===== src/rtl/rhythm_pkg.sv =====
// Shared types and constants for the rhythm sequencer.
// Holds the sequencer state enum, default sizing, and the LFSR seed/taps.
package rhythm_pkg;

    typedef enum logic [1:0] {
        ST_IDLE  = 2'd0,
        ST_RUN   = 2'd1,
        ST_PAUSE = 2'd2,
        ST_DONE  = 2'd3
    } state_e;

    localparam int DEF_LANES        = 4;
    localparam int DEF_PAT_DEPTH    = 16;
    localparam int DEF_NUM_LEVELS   = 4;
    localparam int DEF_ADDR_W       = 18;
    localparam int DEF_AUDIO_LENGTH = 176400;
    localparam int DEF_BEAT_SAMPLES = 22050;
    localparam int DEF_BEATS_PER_MEASURE = 8;

    // Fibonacci LFSR, taps 16,14,13,11 (bits 15,13,12,10)
    localparam logic [15:0] LFSR_SEED = 16'hACE1;
    localparam logic [15:0] LFSR_TAPS = 16'hB400;

    function automatic logic [15:0] lfsr_next(input logic [15:0] s);
        return {s[14:0], ^(s & LFSR_TAPS)};
    endfunction

endpackage


===== src/rtl/rhythm_pattern_ram.sv =====
// Per-level note pattern storage plus per-level pattern length registers.
// Ports: clk_i/rst_ni; we_i/len_we_i write strobes with wr_level_i, wr_addr_i,
// wr_data_i; rd_level_i/rd_addr_i select rd_data_o (combinational read);
// rd_last_o is the last valid index (length-1) of rd_level_i.
module rhythm_pattern_ram
    import rhythm_pkg::*;
#(
    parameter int LANES      = DEF_LANES,
    parameter int PAT_DEPTH  = DEF_PAT_DEPTH,
    parameter int NUM_LEVELS = DEF_NUM_LEVELS
) (
    input  logic                          clk_i,
    input  logic                          rst_ni,
    input  logic                          we_i,
    input  logic                          len_we_i,
    input  logic [$clog2(NUM_LEVELS)-1:0] wr_level_i,
    input  logic [$clog2(PAT_DEPTH)-1:0]  wr_addr_i,
    input  logic [LANES-1:0]              wr_data_i,
    input  logic [$clog2(NUM_LEVELS)-1:0] rd_level_i,
    input  logic [$clog2(PAT_DEPTH)-1:0]  rd_addr_i,
    output logic [LANES-1:0]              rd_data_o,
    output logic [$clog2(PAT_DEPTH)-1:0]  rd_last_o
);

    localparam int IDX_W = $clog2(PAT_DEPTH);

    logic [LANES-1:0] mem_q [NUM_LEVELS][PAT_DEPTH];
    logic [IDX_W-1:0] last_q [NUM_LEVELS];

    // Table contents are intentionally not reset.
    always_ff @(posedge clk_i) begin
        if (we_i) begin
            mem_q[wr_level_i][wr_addr_i] <= wr_data_i;
        end
    end

    // Lengths are stored as last index; reset means full depth.
    always_ff @(posedge clk_i or negedge rst_ni) begin
        if (!rst_ni) begin
            for (int i = 0; i < NUM_LEVELS; i++) begin
                last_q[i] <= IDX_W'(PAT_DEPTH - 1);
            end
        end else if (len_we_i) begin
            last_q[wr_level_i] <= wr_addr_i;
        end
    end

    assign rd_data_o = mem_q[rd_level_i][rd_addr_i];
    assign rd_last_o = last_q[rd_level_i];

endmodule


===== src/rtl/rhythm_sequencer.sv =====
// Rhythm sequencer: audio address, beat/measure pulses and lane note events.
// Inputs: clk, rst_n, sample_tick, game_start, pause, abort, difficulty,
// pattern writes (pat_we, pat_len_we, pat_level, pat_addr, pat_data),
// note_ready. Outputs: game_active, paused, audio_addr, beat_pulse,
// measure_pulse, note_valid, new_note, note_overflow, game_done.
// RHYTHM_LFSR_EN: top level draws notes from a 16-bit LFSR, not the table.
module rhythm_sequencer
    import rhythm_pkg::*;
#(
    parameter int LANES             = DEF_LANES,
    parameter int PAT_DEPTH         = DEF_PAT_DEPTH,
    parameter int NUM_LEVELS        = DEF_NUM_LEVELS,
    parameter int ADDR_W            = DEF_ADDR_W,
    parameter int AUDIO_LENGTH      = DEF_AUDIO_LENGTH,
    parameter int BEAT_SAMPLES      = DEF_BEAT_SAMPLES,
    parameter int BEATS_PER_MEASURE = DEF_BEATS_PER_MEASURE
) (
    input  logic                          clk,
    input  logic                          rst_n,
    input  logic                          sample_tick,
    input  logic                          game_start,
    input  logic                          pause,
    input  logic                          abort,
    input  logic [$clog2(NUM_LEVELS)-1:0] difficulty,
    input  logic                          pat_we,
    input  logic [$clog2(NUM_LEVELS)-1:0] pat_level,
    input  logic [$clog2(PAT_DEPTH)-1:0]  pat_addr,
    input  logic [LANES-1:0]              pat_data,
    input  logic                          pat_len_we,
    input  logic                          note_ready,
    output logic                          game_active,
    output logic                          paused,
    output logic [ADDR_W-1:0]             audio_addr,
    output logic                          beat_pulse,
    output logic                          measure_pulse,
    output logic                          note_valid,
    output logic [LANES-1:0]              new_note,
    output logic                          note_overflow,
    output logic                          game_done
);

    localparam int LVL_W = $clog2(NUM_LEVELS);
    localparam int IDX_W = $clog2(PAT_DEPTH);
    localparam int BC_W  = (BEAT_SAMPLES > 1) ? $clog2(BEAT_SAMPLES) : 1;
    localparam int BM_W  = (BEATS_PER_MEASURE > 1) ?
                           $clog2(BEATS_PER_MEASURE) : 1;

    localparam logic [ADDR_W-1:0] ADDR_LAST = ADDR_W'(AUDIO_LENGTH - 1);
    localparam logic [BC_W-1:0]   BEAT_LAST = BC_W'(BEAT_SAMPLES - 1);
    localparam logic [BM_W-1:0]   BIM_LAST  = BM_W'(BEATS_PER_MEASURE - 1);

    state_e            state_q, state_d;
    logic [ADDR_W-1:0] addr_q, addr_d;
    logic [BC_W-1:0]   beat_q, beat_d;
    logic [BM_W-1:0]   bim_q, bim_d;
    logic [BC_W-1:0]   ntmr_q, ntmr_d;
    logic [IDX_W-1:0]  idx_q, idx_d;
    logic [LVL_W-1:0]  level_q, level_d;
    logic              beat_pls_q, beat_pls_d;
    logic              meas_pls_q, meas_pls_d;
    logic              valid_q, valid_d;
    logic [LANES-1:0]  note_q, note_d;
    logic              ovf_q, ovf_d;
`ifdef RHYTHM_LFSR_EN
    logic [15:0]       lfsr_q, lfsr_d;
`endif

    logic              step;
    logic              ev;
    logic [LANES-1:0]  ev_mask;
    logic [31:0]       ivl;
    logic [BC_W-1:0]   note_last;
    logic [LANES-1:0]  pat_rd;
    logic [IDX_W-1:0]  pat_last;

    rhythm_pattern_ram #(
        .LANES      (LANES),
        .PAT_DEPTH  (PAT_DEPTH),
        .NUM_LEVELS (NUM_LEVELS)
    ) u_ram (
        .clk_i      (clk),
        .rst_ni     (rst_n),
        .we_i       (pat_we && state_q == ST_IDLE),
        .len_we_i   (pat_len_we && state_q == ST_IDLE),
        .wr_level_i (pat_level),
        .wr_addr_i  (pat_addr),
        .wr_data_i  (pat_data),
        .rd_level_i (level_q),
        .rd_addr_i  (idx_q),
        .rd_data_o  (pat_rd),
        .rd_last_o  (pat_last)
    );

    // Intervals shorter than one tick collapse to a note every tick.
    assign ivl       = 32'(BEAT_SAMPLES) >> level_q;
    assign note_last = (ivl > 32'd1) ? BC_W'(ivl - 32'd1) : '0;

    always_ff @(posedge clk or negedge rst_n) begin
        if (!rst_n) begin
            state_q    <= ST_IDLE;
            addr_q     <= '0;
            beat_q     <= '0;
            bim_q      <= '0;
            ntmr_q     <= '0;
            idx_q      <= '0;
            level_q    <= '0;
            beat_pls_q <= 1'b0;
            meas_pls_q <= 1'b0;
            valid_q    <= 1'b0;
            note_q     <= '0;
            ovf_q      <= 1'b0;
`ifdef RHYTHM_LFSR_EN
            lfsr_q     <= LFSR_SEED;
`endif
        end else begin
            state_q    <= state_d;
            addr_q     <= addr_d;
            beat_q     <= beat_d;
            bim_q      <= bim_d;
            ntmr_q     <= ntmr_d;
            idx_q      <= idx_d;
            level_q    <= level_d;
            beat_pls_q <= beat_pls_d;
            meas_pls_q <= meas_pls_d;
            valid_q    <= valid_d;
            note_q     <= note_d;
            ovf_q      <= ovf_d;
`ifdef RHYTHM_LFSR_EN
            lfsr_q     <= lfsr_d;
`endif
        end
    end

    always_comb begin
        state_d    = state_q;
        addr_d     = addr_q;
        beat_d     = beat_q;
        bim_d      = bim_q;
        ntmr_d     = ntmr_q;
        idx_d      = idx_q;
        level_d    = level_q;
        beat_pls_d = 1'b0;
        meas_pls_d = 1'b0;
        valid_d    = valid_q;
        note_d     = note_q;
        ovf_d      = 1'b0;
        step       = 1'b0;
        ev         = 1'b0;
        ev_mask    = '0;
`ifdef RHYTHM_LFSR_EN
        lfsr_d     = lfsr_q;
`endif

        unique case (state_q)
            ST_IDLE: begin
                if (game_start) begin
                    state_d = ST_RUN;
                    addr_d  = '0;
                    beat_d  = '0;
                    bim_d   = '0;
                    ntmr_d  = '0;
                    idx_d   = '0;
                    level_d = difficulty;
`ifdef RHYTHM_LFSR_EN
                    lfsr_d  = LFSR_SEED;
`endif
                end
            end
            ST_RUN: begin
                step = sample_tick;
                // The final tick wins over a simultaneous pause.
                if (sample_tick && addr_q == ADDR_LAST) begin
                    state_d = ST_DONE;
                end else if (pause) begin
                    state_d = ST_PAUSE;
                end
            end
            ST_PAUSE: begin
                if (!pause) begin
                    state_d = ST_RUN;
                end
            end
            ST_DONE: begin
                state_d = ST_IDLE;
            end
            default: begin
                state_d = ST_IDLE;
            end
        endcase

        if (abort) begin
            state_d = ST_IDLE;
            step    = 1'b0;
        end

        if (step) begin
            if (addr_q != ADDR_LAST) begin
                addr_d = addr_q + ADDR_W'(1);
            end
            if (beat_q == BEAT_LAST) begin
                beat_d     = '0;
                beat_pls_d = 1'b1;
                if (bim_q == BIM_LAST) begin
                    bim_d      = '0;
                    meas_pls_d = 1'b1;
                end else begin
                    bim_d = bim_q + BM_W'(1);
                end
            end else begin
                beat_d = beat_q + BC_W'(1);
            end
            if (ntmr_q == note_last) begin
                ntmr_d  = '0;
                ev      = 1'b1;
                ev_mask = pat_rd;
                idx_d   = (idx_q == pat_last) ? '0 : idx_q + IDX_W'(1);
`ifdef RHYTHM_LFSR_EN
                if (level_q == LVL_W'(NUM_LEVELS - 1)) begin
                    ev_mask = lfsr_q[LANES-1:0];
                    lfsr_d  = lfsr_next(lfsr_q);
                end
`endif
            end else begin
                ntmr_d = ntmr_q + BC_W'(1);
            end
        end

        if (state_d == ST_RUN || state_d == ST_PAUSE) begin
            if (valid_q && note_ready) begin
                valid_d = 1'b0;
            end
            if (ev && ev_mask != '0) begin
                // A held, unaccepted note is kept; the newcomer is dropped.
                if (valid_q && !note_ready) begin
                    ovf_d = 1'b1;
                end else begin
                    valid_d = 1'b1;
                    note_d  = ev_mask;
                end
            end
        end else begin
            valid_d = 1'b0;
            note_d  = '0;
        end
    end

    assign game_active   = (state_q == ST_RUN) || (state_q == ST_PAUSE);
    assign paused        = (state_q == ST_PAUSE);
    assign game_done     = (state_q == ST_DONE);
    assign audio_addr    = addr_q;
    assign beat_pulse    = beat_pls_q;
    assign measure_pulse = meas_pls_q;
    assign note_valid    = valid_q;
    assign new_note      = note_q;
    assign note_overflow = ovf_q;

endmodule


===== config.mk =====
export PLATFORM = asap7
export DESIGN_NAME = rhythm_sequencer
export DESIGN_NICKNAME = d
export VERILOG_FILES = /design/src/rtl/rhythm_pkg.sv /design/src/rtl/rhythm_pattern_ram.sv /design/src/rtl/rhythm_sequencer.sv
export SDC_FILE = /design/constraint.sdc
export NUM_CORES = 1
export LEC_CHECK = 0
export BUFFER_PORTS_ARGS = -buffer_cell BUFx2_ASAP7_75t_R
export CAP_MARGIN = 20
export CELL_PAD_IN_SITES_DETAIL_PLACEMENT = 0
export CELL_PAD_IN_SITES_GLOBAL_PLACEMENT = 2
export CORE_MARGIN = 1.2
export CORE_UTILIZATION = 26
export CORNER = WC
export DETAILED_ROUTE_END_ITERATION = 7
export PLACE_DENSITY_LB_ADDON = 0.1
export SLEW_MARGIN = 20
export SYNTH_ARGS = -nofsm -noshare
export SYNTH_HDL_FRONTEND = slang
export SYNTH_SLANG_ARGS = --single-unit

===== constraint.sdc =====
# times in ps, capacitances in fF
create_clock -name clk -period 1280 [get_ports clk]
set_input_delay 192 -clock clk [delete_from_list [all_inputs] [get_ports clk]]
set_output_delay 192 -clock clk [all_outputs]
set_load 0.5 [all_outputs]

==> flow_metrics.py <==
metrics = {
    "finish": {
        "final_net_count": 2045,
        "antenna_cells": 0,
        "area_growth_pct": 6.38,
        "final_core_util_pct": 27.9,
        "drive_above_1_share_pct": 23.3,
    },
    "setup_path": {
        "r2r-start": "level_q[0]",
        "path_cells": "BUFx6f -> BUFx5 -> BUFx16f -> NAND2x1 -> OA211x2 -> OA21x2 -> OR4x1 -> AND2x2 -> AO32x1 -> OR4x2 -> AND2x2 -> OA21x2",
        "start_kind": "flop",
        "critPathKind": "flop to flop",
        "setup.worst_path.end_class": "flop",
        "critPathRequiredTime_ps": 1402,
        "cp_slowest_cell": "DFFASRHQNx1",
        "crit_fanout": 43,
        "arrival_ps": 981,
        "cp-startpoint": "level_q[0]",
        "cp_top_family": "simple AND/OR/NAND/NOR gates",
        "path_buf_inv": 3,
        "max_stage_delay_ps": 139,
    },
    "sta": {
        "period_share_pct": 67.1,
        "max_slew_margin_pct": 26.1,
        "hold_viol_final": 0,
        "rsz0062_at_grt": "false",
        "fin_skew_ps": 14.6,
        "slew_viol_final": 0,
        "clock.fmax_ghz": 1.16,
        "worst_pin_slew_ps": 236,
        "fin_crit_ps": 859,
        "setup_total_negative_slack_ps": 0,
        "finalSetupViolCount": 0,
    },
    "placed_design": {
        "gp_congestion": 0.545,
        "portBuffers": 49,
        "dp_hpwl_um": 4340,
    },
    "logic_synthesis": {
        "yosysUniqueCellTypes": 37,
        "synth_top_area_cell": "DFFHQNx1",
        "synth_top_area_share_pct": 29.9,
        "synthCells": 1979,
        "seq_area_frac_synth_pct": 42.5,
        "ys_seq_elements": 339,
        "synth_area_leaders": "DFFHQNx1, DFFASRHQNx1, AO21x1",
        "syn_avg_cell_area_um2": 0.126,
        "async_reset_ff_share_pct": 24.5,
        "synthFlopType": "DFFHQNx1",
        "netlist_area_um2": 250,
        "yosysWarnings": 1,
    },
    "power_and_ir_drop": {
        "powerDensity_nw_per_um2": 2580,
        "power.total_mw": 0.684,
        "vdd_drop_max_mv": 0.886,
        "power.leakage_nw": 2930,
    },
    "cts": {
        "cts_buffers": 23,
        "clkSinkCount": 339,
        "cts_tree": "built",
        "htree_levels": 1,
        "cts-hold-fix-buffers": 0,
        "clockRootBuffer": "BUFx8",
        "cts_resized": 0,
        "cts.reportedPaths.clkPinSlew_ps": 25,
        "clock_latency_ps": 140,
        "post-cts-setup-buffers": 0,
        "cts_buffer_depth": 3,
    },
    "global_routing": {
        "overflow": 0,
        "grt_pass1_vias": 15100,
        "busiest_layer": "M2",
        "track_usage_pct": 7.06,
        "grt_pass1_wl_um": 9710,
        "grt_use_m2_pct": 18.4,
        "gr-usage-m4_pct": 0.795,
        "grt_use_m3_pct": 14.1,
        "grt_max_degree": 81,
    },
    "drt": {
        "num_vias": 17200,
        "avgRoutedWirePerCell_um": 2.90,
        "final_antenna_net_count": 0,
        "wirelength_um": 6740,
        "vias_per_cell": 7.40,
        "wl_m2_um": 3240,
        "drtIter0Drc": 319,
        "wl_m4_um": 219,
        "drc": 0,
        "m3_length_um": 3170,
        "first_pass_iters": 7,
    },
    "floorplanning": {
        "initial_core_util_pct": 26.2,
        "coreArea_um2": 952,
        "die_y_um": 33.4,
        "die_w_um": 33.4,
        "row_count": 114,
        "die_area_um2": 1110,
        "pin_count": 50,
    },
    "run_status": {
        "status": "completed",
    },
    "hold_path": {
        "hold_path.class": "primary input to asynchronous set/reset pin",
    },
    "job": {
        "cap_violations": 0,
    },
}
## per-stage QoR
step / hold WS [ps] / setup slack, ps / cells / cell area (um^2)
after CTS: 83.7 / 444 / 2326 / 265
final: 86.4 / 421 / 2327 / 266
after global routing: 85.1 / 405 / 2327 / 266
after floorplan: 87.8 / 613 / 2061 / 253
after global placement: 89.6 / 459 / 2282 / 256
after detailed placement: 91.6 / 456 / 2284 / 256
## path summary, 6_finish.rpt
kind	endpoint	cells past startpoint	slack, ps
max in group asynchronous	u_ram.last_q[4]	2	951
hold / removal	beat_q[13]	1	86
setup reg to reg	note_valid	12	421
hold reg to reg	measure_pulse	1	90
min in group clk	measure_pulse	1	90
setup / recovery	note_valid	12	421
## where the power goes
group	switching [mW]	internal, mW
Combinational	0.0731	0.0860
Sequential	0.0301	0.288
Clock	0.0977	0.106
Total	0.201	0.480
## layer usage
layer,vias up,part of all wire (%)
M1,6618,-
M2,10000,48
M3,474,47
M4,83,3.2
M5,0,1.6
M6,0,0
M7,-,0
## sequential cells by signal, summed over array words and instances, names as in the netlist
signal         count
beat_pulse         1
u_ram.last_q      16
ntmr_q            15
beat_q            15
note_valid         1
state_q            2
idx_q              4
bim_q              3
note_overflow      1
audio_addr        18
u_ram.mem_q      256
new_note           4
level_q            2
measure_pulse      1
## cells by family (layout without fill, tap and decap cells)
group | Yosys count | after routing | synth area share, %
and+or+nand+nor | 679 | 679 | 24.2
AOI/OAI and AO/OA | 611 | 611 | 24.6
buffers and inverters | 340 | 320 | 8.10
DFF | 339 | 339 | 42.5
xor gates and xnor gates | 9 | 9 | 0.578
other | 1 | 83 | 0.0175
## cell usage after synthesis, types with 2 or more instances
cell / count
INVx1: 204
BUFx4f: 3
BUFx6f: 4
NOR2x1: 233
AO32x1: 8
AND4x1: 17
NAND2x1: 195
BUFx3: 14
OR2x2: 36
BUFx12f: 4
DFFASRHQNx1: 83
OAI21x1: 36
OR3x1: 37
AO221x1: 6
OR5x1: 6
OAI22x1: 3
OR4x1: 25
OA211x2: 129
OA21x2: 131
AOI21x1: 9
DFFHQNx1: 256
BUFx2: 109
AND5x1: 3
AND3x1: 73
AO21x1: 285
AND2x2: 51
XNOR2x2: 8
AO22x1: 2
## placed cells by master, fill, tap and decap left out, types with 37 or more instances in the layout
cell / count
OR3x1: 37
DFFASRHQNx1: 83
NOR2x1: 233
OA21x2: 131
AND2x2: 51
DFFHQNx1: 256
OA211x2: 129
AO21x1: 285
NAND2x1: 195
INVx1: 204
AND3x1: 73
BUFx2: 56
TIEHIx1: 83
## area by class of cell
class	count	area, um^2
clock buffers	30	7.96
clock inverters	12	1.08
fillers	4394	687
inverters	206	9.07
multi-input cells	1299	123
flip-flops and latches	339	106
well taps	286	8.34
tie cells	83	3.63
repair buffers	72	6.11
(Power assumes the default switching activity.)
